[src/rtl/param_shift_sequencer.sv]
// -----------------------------------------------------------------------------
// param_shift_sequencer
//   WIDTH-bit register with parallel load and a multi-step shift sequencer.
//   In IDLE the register can be loaded (load_n low) or a shift sequence can be
//   started (start high). A started sequence applies one single-bit shift or
//   rotate per clock for 'amount' clocks, then spends one cycle in DONE, which
//   pulses 'done', before returning to IDLE.
//
// Ports
//   clk        rising-edge clock
//   reset_n    asynchronous reset, active low
//   load_val   parallel load value (WIDTH bits)
//   load_n     active-low parallel load, honoured only in IDLE
//   start      begin a shift sequence, honoured only in IDLE
//   op         000 LSR, 001 ASR, 010 LSL, 011 ROR, 100 ROL, others HOLD
//   amount     number of single-bit steps, latched on start
//   serial_in  fill bit for LSR (into MSB) and LSL (into LSB), sampled live
//   q          register contents
//   carry      last bit shifted or rotated out
//   busy       high whenever the FSM is not IDLE
//   done       one-cycle pulse when a sequence completes
// -----------------------------------------------------------------------------
module param_shift_sequencer #(
   parameter int WIDTH = 8,
   parameter int AMT_W = 4
) (
   input  logic             clk,
   input  logic             reset_n,
   input  logic [WIDTH-1:0] load_val,
   input  logic             load_n,
   input  logic             start,
   input  logic [2:0]       op,
   input  logic [AMT_W-1:0] amount,
   input  logic             serial_in,
   output logic [WIDTH-1:0] q,
   output logic             carry,
   output logic             busy,
   output logic             done
);

   localparam logic [1:0] IDLE  = 2'd0;
   localparam logic [1:0] SHIFT = 2'd1;
   localparam logic [1:0] DONE  = 2'd2;

   localparam logic [2:0] OP_LSR = 3'b000;
   localparam logic [2:0] OP_ASR = 3'b001;
   localparam logic [2:0] OP_LSL = 3'b010;
   localparam logic [2:0] OP_ROR = 3'b011;
   localparam logic [2:0] OP_ROL = 3'b100;

   logic [1:0]       state;
   logic [2:0]       op_r;     // operation latched on start
   logic [AMT_W-1:0] step_cnt; // steps still to run, loaded with amount on start
   logic [WIDTH-1:0] shift_q;
   logic             shift_c;

   // Result of one step of the latched operation applied to the current q.
   always_comb begin
      // NOTE: every always_comb output gets a default before the case so no
      // path leaves it unassigned, which would otherwise infer a latch.
      shift_q = q;
      shift_c = 1'b0;
      case (op_r)
         OP_LSR: begin
            shift_q = {serial_in, q[WIDTH-1:1]};
            shift_c = q[0];
         end
         OP_ASR: begin
            shift_q = {q[WIDTH-1], q[WIDTH-1:1]};
            shift_c = q[0];
         end
         OP_LSL: begin
            shift_q = {q[WIDTH-2:0], serial_in};
            shift_c = q[WIDTH-1];
         end
         OP_ROR: begin
            shift_q = {q[0], q[WIDTH-1:1]};
            shift_c = q[0];
         end
         OP_ROL: begin
            shift_q = {q[WIDTH-2:0], q[WIDTH-1]};
            shift_c = q[WIDTH-1];
         end
         default: begin
            // HOLD: register unchanged, carry cleared, step still counted.
            shift_q = q;
            shift_c = 1'b0;
         end
      endcase
   end

   // NOTE: sequential state uses non-blocking assignments so every register
   // samples pre-edge values; the reset branch is asynchronous, so an
   // in-flight sequence is abandoned immediately and never reaches DONE.
   always_ff @(posedge clk or negedge reset_n) begin
      if (!reset_n) begin
         state    <= IDLE;
         q        <= '0;
         carry    <= 1'b0;
         op_r     <= '0;
         step_cnt <= '0;
      end else begin
         case (state)
            IDLE: begin
               if (!load_n) begin
                  // Load takes priority; a coincident start is dropped.
                  q     <= load_val;
                  carry <= 1'b0;
               end else if (start) begin
                  op_r     <= op;
                  step_cnt <= amount;
                  carry    <= 1'b0;
                  state    <= (amount == '0) ? DONE : SHIFT;
               end
            end
            SHIFT: begin
               q        <= shift_q;
               carry    <= shift_c;
               step_cnt <= step_cnt - AMT_W'(1);
               if (step_cnt == AMT_W'(1)) begin
                  state <= DONE;
               end
            end
            DONE: begin
               state <= IDLE;
            end
            default: begin
               state <= IDLE;
            end
         endcase
      end
   end

   assign busy = (state != IDLE);
   assign done = (state == DONE);

endmodule

[config.mk]
export PLATFORM = ihp-sg13g2
export DESIGN_NAME = param_shift_sequencer
export DESIGN_NICKNAME = d
export VERILOG_FILES = /design/src/rtl/param_shift_sequencer.sv
export SDC_FILE = /design/constraint.sdc
export NUM_CORES = 1
export LEC_CHECK = 0
export BUFFER_PORTS_ARGS = -buffer_cell sg13g2_buf_4
export CORE_AREA = 18 18 81 84
export CTS_CLUSTER_SIZE = 8
export DETAILED_ROUTE_END_ITERATION = 12
export DIE_AREA = 0 0 99 102
export PLACE_DENSITY = 0.87
export SLEW_MARGIN = 20
export SYNTH_ARGS = -nofsm -noshare
export SYNTH_HDL_FRONTEND = slang
export SYNTH_SLANG_ARGS = --single-unit
[constraint.sdc]
create_clock -name clk -period 1.7 [get_ports clk]
set_clock_uncertainty 0.15 [all_clocks]
set_input_delay 0.34 -clock clk [delete_from_list [all_inputs] [get_ports clk]]
set_output_delay 0.34 -clock clk [all_outputs]
set_load 0.02 [all_outputs]
[ihp-sg13g2_excerpts/config.mk]
# From ihp-sg13g2/config.mk (excerpt)
# A value set with ?= is a default, which the design's own settings replace.
export DONT_USE_CELLS += \
sg13g2_lgcp_1 \
sg13g2_sighold \
sg13g2_slgcp_1 \
sg13g2_dfrbp_2
export CORE_MARGIN ?= 17.5
export PLACE_DENSITY ?= 0.65
export MIN_ROUTING_LAYER    ?= Metal2
export MAX_ROUTING_LAYER    ?= Metal5
[ihp-sg13g2_excerpts/tech.lef]
# From ihp-sg13g2/lef/sg13g2_tech.lef (excerpt)
LAYER Metal2
  TYPE ROUTING ;
  DIRECTION VERTICAL ;
  PITCH 0.48 ;
  WIDTH 0.20 ;
END Metal2
LAYER Metal3
  TYPE ROUTING ;
  DIRECTION HORIZONTAL ;
  PITCH 0.42 ;
  WIDTH 0.20 ;
END Metal3
LAYER Metal4
  TYPE ROUTING ;
  DIRECTION VERTICAL ;
  PITCH 0.48 ;
  WIDTH 0.20 ;
END Metal4
LAYER Metal5
  TYPE ROUTING ;
  DIRECTION HORIZONTAL ;
  PITCH 0.42 ;
  WIDTH 0.20 ;
END Metal5
# From ihp-sg13g2/lef/sg13g2_stdcell.lef (excerpt)
SITE CoreSite
  CLASS CORE ;
  SIZE 0.48 BY 3.78 ;
END CoreSite
[ihp-sg13g2_excerpts/setRC.tcl]
# From ihp-sg13g2/setRC.tcl (excerpt)
# Resistance in kohm and capacitance in pF, per um of wire. Final timing uses extracted values instead.
set_layer_rc -layer Metal2 -resistance 2.53519E-03 -capacitance 1.69121E-04
set_layer_rc -layer Metal3 -resistance 1.54329E-03 -capacitance 1.82832E-04
set_layer_rc -layer Metal4 -resistance 6.31424E-04 -capacitance 1.66454E-04
set_layer_rc -layer Metal5 -resistance 6.84051E-04 -capacitance 8.57431E-05
set_wire_rc -signal -resistance 2.07259E-03 -capacitance 1.73072E-04
set_wire_rc -clock -resistance 2.48603E-03 -capacitance 1.44812E-04
[ihp-sg13g2_excerpts/cells.lib]
/* Excerpt of the cell library that the flow read, with its values unchanged. It holds, for a
   selection of cell families, the type with the most total area after synthesis of the first run.
   It also covers part of the worst setup path after layout of the first run. Some of that path's
   arcs have their delay table, with only the index points near the path's slews and loads. Where
   several tables fit an arc's edges, the slowest sets its delay; tables that set no delay on this
   path are left out. The other tables are samples, cut to their first index points. Other cells,
   attributes and tables are omitted. */
/* ihp-sg13g2/lib/sg13g2_stdcell_typ_1p20V_25C.lib */
library (sg13g2_stdcell_typ_1p20V_25C) {
  delay_model : table_lookup;
  capacitive_load_unit (1,pf);
  leakage_power_unit : "1pW";
  time_unit : "1ns";
  voltage_unit : "1V";
  nom_temperature : 25;
  nom_voltage : 1.2;
  operating_conditions (sg13g2_stdcell_typ_1p20V_25C) {
    process : 1;
    temperature : 25;
    voltage : 1.2;
  }
  lu_table_template (TIMING_DELAY_7x7ds1) {
    variable_1 : input_net_transition;
    variable_2 : total_output_net_capacitance;
  }
  power_lut_template (passive_POWER_7x1ds1) {
    variable_1 : input_transition_time;
  }
  cell (sg13g2_a221oi_1) {
    area : 14.5152;
    pin (Y) {
      direction : "output";
      function : "!((A1*A2)+(B1*B2)+C1)";
      timing () {
        related_pin : "B1";
        timing_sense : negative_unate;
        timing_type : combinational;
        when : "(A1 * !A2 * B2 * !C1)";
        cell_rise (TIMING_DELAY_7x7ds1) {
          index_1 ("0.0186, 0.0966");
          index_2 ("0.001, 0.0234");
          values ( \
            "0.0954356, 0.296232", \
            "0.122105, 0.32595" \
          );
        }
      }
    }
    pin (A1) {
      direction : "input";
      capacitance : 0.00296655;
      rise_capacitance : 0.00294125;
      fall_capacitance : 0.00299185;
    }
    pin (A2) {
      direction : "input";
      capacitance : 0.00300247;
      rise_capacitance : 0.00305076;
      fall_capacitance : 0.00295419;
    }
    pin (B1) {
      direction : "input";
      capacitance : 0.00292453;
      rise_capacitance : 0.00291621;
      fall_capacitance : 0.00293285;
    }
    pin (B2) {
      direction : "input";
      capacitance : 0.00302059;
      rise_capacitance : 0.00308525;
      fall_capacitance : 0.00295594;
    }
    pin (C1) {
      direction : "input";
      capacitance : 0.0028559;
      rise_capacitance : 0.00293337;
      fall_capacitance : 0.00277843;
    }
  }
  cell (sg13g2_buf_1) {
    area : 7.2576;
    pin (X) {
      direction : "output";
      function : "A";
      timing () {
        related_pin : "A";
        timing_sense : positive_unate;
        timing_type : combinational;
        cell_rise (TIMING_DELAY_7x7ds1) {
          index_1 ("0.0966, 0.174, 0.3294");
          index_2 ("0.039, 0.0648");
          values ( \
            "0.192875, 0.26469", \
            "0.214343, 0.286279", \
            "0.246186, 0.317797" \
          );
        }
      }
    }
    pin (A) {
      direction : "input";
      capacitance : 0.00226339;
      rise_capacitance : 0.00229273;
      fall_capacitance : 0.00223405;
    }
  }
  cell (sg13g2_dfrbpq_1) {
    area : 48.9888;
    cell_leakage_power : 510.516;
    pin (Q) {
      direction : "output";
      function : "IQ";
      timing () {
        related_pin : "CLK";
        timing_sense : non_unate;
        timing_type : rising_edge;
        cell_fall (TIMING_DELAY_7x7ds1) {
          index_1 ("0.0186, 0.0966");
          index_2 ("0.0234, 0.039");
          values ( \
            "0.209118, 0.243731", \
            "0.246853, 0.281603" \
          );
        }
      }
    }
    pin (CLK) {
      direction : "input";
      capacitance : 0.00276968;
      rise_capacitance : 0.00296935;
      fall_capacitance : 0.00253673;
      internal_power () {
        rise_power (passive_POWER_7x1ds1) {
          index_1 ("0.0186, 0.0966, 0.174");
          values ( \
            "0.0110468, 0.0106605, 0.0106869" \
          );
        }
      }
    }
    pin (D) {
      direction : "input";
      capacitance : 0.00141962;
      rise_capacitance : 0.00140953;
      fall_capacitance : 0.00142972;
    }
    pin (RESET_B) {
      direction : "input";
      capacitance : 0.00508666;
      rise_capacitance : 0.00509659;
      fall_capacitance : 0.00507838;
    }
    ff (IQ,IQN) {
      clear : "RESET_B'";
      clocked_on : "CLK";
      next_state : "D";
    }
  }
  cell (sg13g2_mux2_2) {
    area : 19.9584;
    cell_leakage_power : 309.292;
    pin (X) {
      direction : "output";
      function : "(!S*A0)+(S*A1)";
    }
    pin (A0) {
      direction : "input";
      capacitance : 0.00277208;
      rise_capacitance : 0.00281155;
      fall_capacitance : 0.0027326;
    }
    pin (A1) {
      direction : "input";
      capacitance : 0.00287527;
      rise_capacitance : 0.00291488;
      fall_capacitance : 0.00283566;
    }
    pin (S) {
      direction : "input";
      capacitance : 0.00504218;
      rise_capacitance : 0.0050886;
      fall_capacitance : 0.00499575;
    }
  }
  cell (sg13g2_nand2_2) {
    area : 10.8864;
    pin (Y) {
      direction : "output";
      function : "!(A*B)";
      timing () {
        related_pin : "A";
        timing_sense : negative_unate;
        timing_type : combinational;
        cell_fall (TIMING_DELAY_7x7ds1) {
          index_1 ("0.174, 0.3294");
          index_2 ("0.001, 0.0468");
          values ( \
            "0.0604594, 0.205843", \
            "0.0763355, 0.262417" \
          );
        }
      }
    }
    pin (A) {
      direction : "input";
      capacitance : 0.00559162;
      rise_capacitance : 0.00568422;
      fall_capacitance : 0.00549903;
    }
    pin (B) {
      direction : "input";
      capacitance : 0.00571313;
      rise_capacitance : 0.00595231;
      fall_capacitance : 0.00547395;
    }
  }
  cell (sg13g2_o21ai_1) {
    area : 9.072;
    cell_leakage_power : 126.64;
    pin (Y) {
      direction : "output";
      function : "!((A1+A2)*B1)";
    }
    pin (A1) {
      direction : "input";
      capacitance : 0.00337155;
      rise_capacitance : 0.00346418;
      fall_capacitance : 0.00327892;
    }
    pin (A2) {
      direction : "input";
      capacitance : 0.0033406;
      rise_capacitance : 0.00352754;
      fall_capacitance : 0.00315366;
    }
    pin (B1) {
      direction : "input";
      capacitance : 0.00320963;
      rise_capacitance : 0.00329962;
      fall_capacitance : 0.00311964;
    }
  }
}
Use of the excerpt's cells after synthesis of the first run
Cells by type: dfrbpq_1 (count 18, area of all instances 881.8 µm²); o21ai_1 (count 19, area of all instances 172.4 µm²); mux2_2 (count 8, area of all instances 159.7 µm²); a221oi_1 (count 4, area of all instances 58.1 µm²); nand2_2 (count 1, area of all instances 10.9 µm²); types not in the excerpt (24) (count 76, area of all instances 743.9 µm²); total (count 126, area of all instances 2026.6 µm²).

Cell delays on the worst setup path of the routed design of the first run
With extracted wires. A load is pins plus wire; the timer also models wire resistance, so a delay can differ from the table's value at that load.

Path type: register to register. Clock arrival at the launching flip-flop: 0.1953 ns.

Arcs: dfrbpq_1 (timing arc CLK->Q, edges rise->fall, input wire delay 0.0000 ns, input transition 0.0556 ns, load capacitance 0.0366 pF, cell delay 0.2558 ns, output arrival 0.4511 ns); or2_1 (timing arc A->X, edges fall->fall, input wire delay 0.0008 ns, input transition 0.1173 ns, load capacitance 0.0164 pF, cell delay 0.1728 ns, output arrival 0.6247 ns); a221oi_1 (timing arc B1->Y, edges fall->rise, input wire delay 0.0001 ns, input transition 0.0676 ns, load capacitance 0.0036 pF, cell delay 0.1359 ns, output arrival 0.7606 ns); buf_1 (timing arc A->X, edges rise->rise, input wire delay 0.0000 ns, input transition 0.1137 ns, load capacitance 0.0509 pF, cell delay 0.2302 ns, output arrival 0.9908 ns); nand2_2 (timing arc A->Y, edges rise->fall, input wire delay 0.0002 ns, input transition 0.2117 ns, load capacitance 0.0290 pF, cell delay 0.1589 ns, output arrival 1.1500 ns); o21ai_1 (timing arc A1->Y, edges fall->rise, input wire delay 0.0005 ns, input transition 0.1297 ns, load capacitance 0.0044 pF, cell delay 0.1284 ns, output arrival 1.2788 ns).

Data arrival time: 1.2789 ns. Required time: 1.6138 ns. Path slack: 0.3349 ns.

==> metrics.md, run 1 <==
| Metric | Value |
|---|---|
| Status | completed |
| Worst R2R Setup Slack | 0.33 ns |
| Seq cells post-synth | 18 |
| Die W | 99 um |
| Routed vias/inst | approximately 6 |
| Data required time of the critical path | about 1.6 ns |
| Drt first-iter violations | a little over 90 |
| Period utilisation layout | between 80% and 90% |
| Cell taking the most area after synthesis | dfrbpq_1 |
| Cell chain of the critical path | or2_1, a221oi_1, buf_1, nand2_2, o21ai_1 |
| Wl on Metal2 | around 2200 um |
| Critical R2R Capture | q[3] |
| PortBufs | 30 |
| Achievable Freq | between 700 and 800 MHz |
| Cells on worst reg2reg path | 5 |
| Unrepaired setup endpoints after global routing | no |
| WP data arrival | 1.28 ns |
| Area of the multi-input gates | about 0.0010 mm2 |
| VDD IR max | 6.16 mV |
| WHS Path Cells | 2 |
| Row cnt | 17 |
| DRT antenna net count | 0 |
| Synth warnings | 1 |
| # Post-CTS Setup Buffers | 0 |
| I/O pin cnt | 31 |
| Share of layout cells above drive strength 1 | 28.5% |
| Number of setup violations in the final report | 0 |
| Final Max Slew Viols | 0 |
| Area of the mapped netlist | just over 0.002 mm2 |
| Max-cap violations | 0 |
| Hold Path Class | register to register |
| Dpl cells | 158 |
| RR Startpoint | op_r[0] |
| Yosys top cell area share | between 40% and 50% |
| Synth top cells by count | 19 x o21ai_1, 18 x dfrbpq_1, 14 x inv_1 |
| Synth unique cells | 29 |
| Post-CTS resize count | 0 |
| Vias in the first global route | 1064 |
| Max incr delay on CP | between 0.2 and 0.3 ns |
| Mapped Cells | approximately 130 |
| DR vias | between 1000 and 1500 |
| Final HPWL DP | roughly 3300 um |
| Metal4 Wirelength | ~100 um |
| Worst hold start | carry |
| Total grt overflow | 0 |
| DIE AREA | 0.0101 mm2 |
| Area growth from synthesis to layout | 23.6% |
| Final net count | 185 |
| Max-fanout violation count | 0 |
| Sequential-to-total area share from yosys stat | a little over two fifths |
| Worst-path fanout max | 8 |
| Final Wtd Congestion | just under 0.5 |
| Clk pin slew, worst setup/hold paths | around 0.06 ns |
| Overall power | about 0.0023 W |
| GRT Util Overall | approximately 6% |
| Diode count | 0 |
| Drc violations | 0 |
| Fin crit period | 1.37 ns |
| Core Box Area | about 0.004 mm2 |
| Worst skew pair latency | 0.20 ns |
| Relative slew margins | between 80% and 90% |
| Top-count cell post-synth | o21ai_1 |
| CTS tree | built |
| Htree depth | 2 |
| Tap Cells | 0 |
| Worst hold slack | 0.155 ns |
| Crit start category | register |
| Slowest CP cell | dfrbpq_1 |
| Hold buffer count at cts | 0 |
| Hold Path End | carry |
| Detailed Routing Iterations Pass 1 | 6 |
| Root Buffer | buf_2 |
| Critical path type | register to register |
| Top cells by area, synth | dfrbpq_1 44%, o21ai_1 8.5%, mux2_2 7.9% |
| WL/cell | 24.5 um |
| Mean Syn Cell Area | around 16 um2 |
| Syn nets | about 150 |
| Die H | between 100 and 150 um |
| Top_reg_cell synth | dfrbpq_1 |
| Drt total wl | ~4000 um |
| Initial antenna violation count | 0 |
| DR WL Metal3 | ~1700 um |
| Non-Filler Instances | around 170 |
| Largest net degree at the start of global routing | 9 |
| Power Dens Cells | about 910 mW/mm2 |
| Num CTS Buffers | 5 |
| Slew @ Worst Pin | between 0.4 and 0.5 ns |
| Maximum clock insertion buffer count | 2 |
| Initial Utilization | between 50% and 60% |
| Global-route wire length before repair | ~6600 um |
| Register area | between 800 and 900 um2 |
| Final hold vios | 0 |
| Filler cell count | 198 |
| Clock net sink count | 18 |
| Final Util | a little over three fifths |
| Leak | roughly 110 nW |
| Setup Total Neg Slack | 0 ns |
| CP endpoint kind | register |
| Setup crit start | op_r[0] |
## cell families (layout without fill, tap and decap cells)
family	after synthesis	count (layout)	share of synthesized area (%)
AO/OA/AOI/OAI	29	29	14.3
flip-flops	18	18	43.5
buffers and inverters	18	57	6.54
XOR/XNOR	3	3	2.15
multiplexers	16	16	15.0
AND/OR/NAND/NOR	42	42	18.4
## routing by layer
| layer | vias up | track usage, % | part of all wire [%] |
|---|---|---|---|
| Metal2 | 455 | 15.8 | 56 |
| Metal4 | 2 | 0.0470 | 2.5 |
| Metal3 | 28 | 9.10 | 42 |
| Metal1 | 525 | - | - |
| Metal5 | - | 0 | 0.17 |
## where the power goes
| part | internal [W] | switching, W |
|---|---|---|
| logic | 0.000573 | 0.000532 |
| registers | 0.000871 | 0.000140 |
| clock network | 0.0000619 | 0.0000970 |
| total | 0.00151 | 0.000770 |
## layout by cell type (no fill, tap or decap), drive strengths merged, types with 4 or more instances in the layout
cell	synthesis	layout
a21oi	4	4
mux2	16	16
nand2	12	12
o21ai	19	19
dfrbpq	18	18
nand2b	6	6
a221oi	4	4
buf	4	41
inv	14	16
nor2	9	9
## critical path: cells and delay by family, from the launching register on
family                 cells  cell delay, ns
AOI/OAI and AO/OA          2            0.27
buffers and inverters      1            0.23
DFF                        1            0.26
and+or+nand+nor            2            0.33
## worst max path at each step
stage / end / slack [ns] / depth (start not counted)
global placement: op_r[0] / 0.35 / 4
CTS: q[3] / 0.33 / 5
finish: q[3] / 0.33 / 5
floorplan: op_r[0] / 0.54 / 3
global route: q[6] / 0.23 / 5
detailed placement: op_r[0] / 0.33 / 4
## sequential cells by signal, summed over array words and instances (netlist names)
signal    count
op_r          3
state         2
step_cnt      4
q             8
carry         1
## metrics by stage
step / instance area (um2) / setup slack, ns
after floorplan: 2030 / 0.544
after CTS: 2510 / 0.327
after detailed placement: 2450 / 0.330
final: 2510 / 0.335
after global placement: 2450 / 0.349
after global routing: 2510 / 0.231
## layout make-up
type	instances	share of cell area (%)
inverters	14	3.04
flip-flops and latches	18	35.2
clock buffers	5	1.81
repair buffers	36	19.1
clock inverters	2	0.434
multi-input cells	90	40.4
No activity file was read; power rests on OpenSTA's default activity.
==> run 2, diff against run 1 <==
CORE_AREA = default   (was 18 18 81 84)
CORE_MARGIN = 18   (was default)
CORE_UTILIZATION = 48   (was default)
DIE_AREA = default   (was 0 0 99 102)
PLACE_DENSITY = 0.85   (was 0.87)
clock period = 1.2 ns   (was 1.7 ns; I/O delays follow)
==> run 2 against run 1 <==
The flow now finishes with violations (negative setup slack). Critical path depth is 1 higher. Global-route usage is 0.14 points higher. Sequential share of layout area is 1.1 points lower. Critical path type unchanged.
==> metrics.md, run 2 (synthesis gave the netlist of run 1 again) <==
| Metric | Value |
|---|---|
| Status | finished, violations left |
| Failing checks | negative setup slack |
| Diode count | 0 |
| CP endpoint kind | register |
| Period utilisation layout | 101% |
| Setup WS pre-CTS | -0.00249 ns |
| Relative slew margins | 91.4% |
| Drc violations | 0 |
| Overall power | approximately 0.0034 W |
| Max-cap violations | 0 |
| Critical path type | register to register |
| Commonest cells after routing, fill and taps aside | 31 x buf_4, 19 x o21ai_1, 16 x inv_1, 16 x dfrbpq_1, 11 x nand2_1 |
| GRT Util Overall | under 10% |
| Largest net degree at the start of global routing | 9 |
| WP data arrival | 1.12 ns |
| Clock net sink count | 18 |
| DRT antenna net count | 0 |
| Core Box Area | 0.00389 mm2 |
| Clk pin slew, worst setup/hold paths | 0.06 ns |
| Reg power frac | about two fifths |
| Area growth from synthesis to layout | 28.1% |
| Worst skew pair latency | about 0.19 ns |
| PortBufs | 30 |
| Root Buffer | buf_2 |
| Final WS setup | -0.00725 ns |
| Detailed Routing Iterations Pass 1 | 4 |
| I/O pin cnt | 31 |
| Switching share of power | between 30% and 40% |
| Initial Utilization | 52.1% |
| DIE AREA | between 0.01 and 0.015 mm2 |
| Die H | slightly above 100 um |
| Reg with most FFs | q |
| Wl on Metal2 | between 2000 and 2500 um |
| Hold Path Class | input pin to async pin |
| Max-fanout violation count | 0 |
| Worst-path fanout max | 8 |
| Drt total wl | ~4300 um |
| Achievable Freq | between 800 and 900 MHz |
| Tap Cells | 0 |
| Global-route wire length before repair | ~7000 um |
| Number of setup violations in the final report | 2 |
| Final HPWL DP | between 3000 and 4000 um |
| Max FFs per register | 8 |
| Final Wtd Congestion | about 0.47 |
| Largest regs | q: 8 flops, step_cnt: 4 flops, op_r: 3 flops |
| Share of layout cells above drive strength 1 | between 30 and 40% |
| Final Max Slew Viols | 0 |
| DR WL Metal3 | 1690 um |
| Vias in the first global route | around 1000 |
| Crit start category | register |
| Row cnt | 16 |
| NetSw | 0.00113 W |
| Slew @ Worst Pin | between 0.2 and 0.25 ns |
| Unrepaired setup endpoints after global routing | yes |
| Hold buffer count at cts | 0 |
| VDD IR max | approximately 11 mV |
| Clock group share of total power | 6.7% |
| Cell-internal power | about 0.0022 W |
| Leak | about 100 nW |
| Num CTS Buffers | 5 |
| Metal4 Wirelength | approximately 220 um |
| Most common cell after layout, fill and taps aside | buf_4 |
| Htree depth | 2 |
| Routed vias/inst | 6.00 |
| Data required time of the critical path | around 1.1 ns |
| Die W | just over 100 um |
| Maximum clock insertion buffer count | 2 |
| Initial antenna violation count | 0 |
| WL/cell | roughly 25 um |
| DR vias | slightly above 1000 |
| Final hold vios | 0 |
| Fin crit period | about 1.2 ns |
| Power Dens Cells | 1300 mW/mm2 |
| Drt first-iter violations | 76 |
| Combinational power share | ~51% |
| Cells on worst reg2reg path | 6 |
| Total grt overflow | 0 |
| Final net count | 191 |
| CTS tree | built |
==> run 2: changes by cell type in the layout (fill, tap and decap cells not counted), sizes merged <==
cell  previous run  this run
buf             41        47
==> run 2: what timing repair did <==
item	CTS	global route
endpoints found under the setup margin	1	11
pin swaps	0	7
setup buffers	0	1
resized for setup	1	4
==> run 2: worst paths after layout <==
check | start | to | slack [ns]
worst max-delay path | op_r[1] | q[0] | -0.007
min in group clk | op[2] | op_r[2] | 0.10
max in group asynchronous | reset_n | op_r[2] | 0.54
worst max register to register | op_r[1] | q[0] | -0.007
worst min-delay path | reset_n | q[3] | 0.08
worst min register to register | carry | carry | 0.15
==> run 2: routing by layer <==
metal,global-route usage [%],up-vias,share of wire (%)
Metal4,0.467,0,5.2
Metal2,16.9,450,55
Metal3,8.64,39,40
Metal5,0,-,0
Metal1,-,537,-
==> run 2: area by class of cell <==
class | count | area, um2
clock inverter | 2 | 10.9
multi-input combinational | 90 | 1030
inverter | 14 | 76.2
sequential | 18 | 885
fill | 201 | 1290
clock buffer | 5 | 45.4
timing repair buffer | 42 | 550
==> run 2: critical path: stages (launching register included) <==
cell	delay [ns]
dfrbpq_2	0.21
or2_1	0.15
a221oi_1	0.16
buf_4	0.17
buf_1	0.09
o21ai_1	0.06
o21ai_1	0.09
==> run 2: power groups by stage <==
stage | clock network (W) | logic (W) | registers [W]
5_1_grt | 0.000253 | 0.00189 | 0.00144
4_1_cts | 0.000230 | 0.00165 | 0.00140
3_3_place_gp | 0 | 0.00158 | 0.00140
3_5_place_dp | 0 | 0.00164 | 0.00142
2_1_floorplan | 0 | 0.00111 | 0.00146
6_report | 0.000227 | 0.00173 | 0.00141
==> run 2: metrics by stage <==
step | TNS [ns] | area (um2) | util [%] | instances | hold slack, ns
2_1_floorplan | 0 | 2030 | - | 126 | 0.131
3_3_place_gp | 0 | 2490 | 64.0 | 163 | 0.130
3_5_place_dp | -0.00249 | 2490 | 64.0 | 163 | 0.134
4_1_cts | 0 | 2560 | 65.8 | 170 | 0.0802
5_1_grt | -0.447 | 2600 | 66.7 | 171 | 0.0637
6_report | -0.0102 | 2600 | 66.7 | 171 | 0.0832
==> run 3, diff against run 2 <==
ABC_AREA = 1   (was default)
CORE_MARGIN = default   (was 18)
CORE_UTILIZATION = 49   (was 48)
PLACE_DENSITY = 0.86   (was 0.85)
SLEW_MARGIN = default   (was 20)
==> run 3 against run 2 <==
The flow now finishes without violations. Area after synthesis is 3.5% higher. Critical endpoint is now carry. Global-route usage is 0.27 points higher. Largest cell class unchanged. Cell area is 2.7% higher. Largest power group unchanged. Fmax is 7.8% higher. Register-to-register slack better by 0.09 ns.
==> metrics.md, run 3 <==
| Metric | Value |
|---|---|
| Achievable Freq | around 900 MHz |
| DP Area | 0.00260 mm2 |
| Max-cap violations | 0 |
| CP delay by family, top | simple AND/OR/NAND/NOR gates |
| Dpl cells | 199 |
| Setup Total Neg Slack | 0 ns |
| Mapped Cells | 160 |
| Clk pin slew, worst setup/hold paths | around 0.060 ns |
| Status | completed |
| Setup crit start | op_r[0] |
| Mean Syn Cell Area | 13.1 um2 |
| Area growth from synthesis to layout | 27.2% |
| Row cnt | 16 |
| Top-count cell post-synth | nand2_1 |
| Leak | between 90 and 100 nW |
| Crit start category | register |
| Relative slew margins | between 90 and 100% |
| Slew @ Worst Pin | 0.236 ns |
| Max FFs per register | 8 |
| Top cells by area, synth | dfrbpq_1 42%, nand2_1 10%, nand3_1 9.5% |
| Drt total wl | roughly 4400 um |
| Cell chain of the critical path | nor2_2, nand2_2, nand2_2, a21oi_1, o21ai_1 |
| Largest regs | q: 8 flops, step_cnt: 4 flops, op_r: 3 flops |
| Share of layout cells above drive strength 1 | ~30% |
| Non-Filler Instances | approximately 210 |
| Most used cell, CP | nand2_2 |
| Final Max Slew Viols | 0 |
| Worst hold start | op[2] |
| Worst hold slack | 0.0716 ns |
| Period utilisation layout | between 90% and 100% |
| Diode count | 0 |
| Fin crit period | roughly 1.1 ns |
| Final Util | roughly two thirds |
| Max-fanout violation count | 0 |
| Clock net sink count | 18 |
| Final HPWL DP | approximately 3600 um |
| Global-route wire length before repair | between 6000 and 7000 um |
| WL/cell | ~21 um |
| Die H | 100 um |
| Core Box Area | ~0.004 mm2 |
| Tap Cells | 0 |
| Worst skew pair latency | roughly 0.19 ns |
| Synth top cells by count | 29 x nand2_1, 22 x nand3_1, 18 x dfrbpq_1 |
| GRT Util Overall | ~6.5% |
| Num CTS Buffers | 5 |
| Commonest cells after routing, fill and taps aside | 30 x buf_4, 29 x nand2_1, 22 x nand3_1, 18 x dfrbpq_1, 16 x inv_1 |
| Area of the mapped netlist | 0.00210 mm2 |
| CTS tree | built |
| WP data arrival | about 1 ns |
| Number of setup violations in the final report | 0 |
| Die W | 100 um |
| CP endpoint kind | register |
| Htree depth | 2 |
| Unrepaired setup endpoints after global routing | no |
| Most common cell after layout, fill and taps aside | buf_4 |
| Register area | slightly below 900 um2 |
| Initial Utilization | between 50 and 60% |
| PortBufs | 30 |
| Syn nets | 180 |
| Data required time of the critical path | roughly 1.1 ns |
| Synth warnings | 1 |
| Initial antenna violation count | 0 |
| Maximum clock insertion buffer count | 2 |
| Synth unique cells | 21 |
| Final hold vios | 0 |
| Buf/Inv on CP | 0 |
| Reg with most FFs | q |
| I/O pin cnt | 31 |
| Root Buffer | buf_2 |
| Hold buffer count at cts | 0 |
| Slowest CP cell | dfrbpq_1 |
| Routed vias/inst | between 5 and 6 |
| Total grt overflow | 0 |
| Power Dens Cells | 1240 mW/mm2 |
| Hold Path Class | input pin to register |
| Area of the multi-input gates | roughly 0.0011 mm2 |
| DR vias | around 1200 |
| Cell taking the most area after synthesis | dfrbpq_1 |
| Seq cells post-synth | 18 |
| Drt first-iter violations | 95 |
| DIE AREA | between 0.01 and 0.015 mm2 |
| VDD IR max | ~11 mV |
| Largest net degree at the start of global routing | 9 |
| Worst-path fanout max | 8 |
| Sequential-to-total area share from yosys stat | about 42% |
| Critical path type | register to register |
| Yosys top cell area share | 42.0% |
| Non-Filler Cell Area, Final | 0.00267 mm2 |
| Worst R2R Setup Slack | around 0.08 ns |
| Final Wtd Congestion | 0.472 |
| Vias in the first global route | ~1100 |
| Max incr delay on CP | approximately 0.23 ns |
| Filler cell count | 195 |
| RR Startpoint | op_r[0] |
| Top_reg_cell synth | dfrbpq_1 |
| Detailed Routing Iterations Pass 1 | 4 |
| Final net count | 227 |
| DRT antenna net count | 0 |
| Drc violations | 0 |
run 3: cell count changes after synthesis, sizes merged, moves of 7 or more:
cell	previous run	this run
nand2	12	34
inv	14	21
nand3	0	22
a21oi	4	16
mux2	16	1
o21ai	19	8
nor2	9	24
run 3: per-layer routing:
layer	wire length (um)	vias to the layer above	global-route usage, %
Metal4	245	0	0.148
Metal5	0	-	0
Metal3	1820	50	9.23
Metal1	-	621	-
Metal2	2340	516	17.6
run 3: layout make-up:
| cell class | count | share of cell area (%) |
|---|---|---|
| multi-input cells | 119 | 39.6 |
| flip-flops and latches | 18 | 33.1 |
| repair buffers | 42 | 20.3 |
| inverters | 21 | 4.90 |
| clock buffers | 5 | 1.70 |
| clock inverters | 2 | 0.408 |
run 3: cells by family after synthesis:
logic type / count (synthesis) / share of synthesized area [%]
buf+inv: 23 / 7.61
simple gates: 93 / 38.1
compound gates: 24 / 10.6
flops: 18 / 42.0
mux: 1 / 0.865
xor+xnor: 1 / 0.692
run 3: through the flow:
| stage | worst slack (ns) | power (W) |
|---|---|---|
| 4_1_cts | 0.0915 | 0.00330 |
| 3_5_place_dp | 0.104 | 0.00307 |
| 2_1_floorplan | 0.232 | 0.00247 |
| 6_report | 0.0798 | 0.00331 |
| 3_3_place_gp | 0.129 | 0.00300 |
| 5_1_grt | 0.00131 | 0.00355 |
run 3: power breakdown:
| group | internal, W | total [W] | switching [W] |
|---|---|---|---|
| combinational | 0.000723 | 0.00166 | 0.000934 |
| sequential | 0.00124 | 0.00143 | 0.000189 |
| clock | 0.0000879 | 0.000226 | 0.000138 |
run 3: worst register-to-register path: cells and delay by family, from the launching register on:
kind | cells | stage delay [ns]
flops | 1 | 0.23
simple gates | 3 | 0.40
compound gates | 2 | 0.20
run 3: path summary, 6_finish.rpt:
kind	endpoint	depth (start not counted)
worst max register to register	carry	5
worst min-delay path	op_r[2]	3
worst min register to register	q[2]	2
min in group asynchronous	step_cnt[3]	1
worst max-delay path	carry	5
max in group asynchronous	op_r[1]	2
run 3: what timing repair did:
| action | 4_1_cts | 5_1_grt |
|---|---|---|
| setup buffers | 0 | 1 |
| setup endpoints to repair | 0 | 2 |
| resized for setup | 0 | 1 |
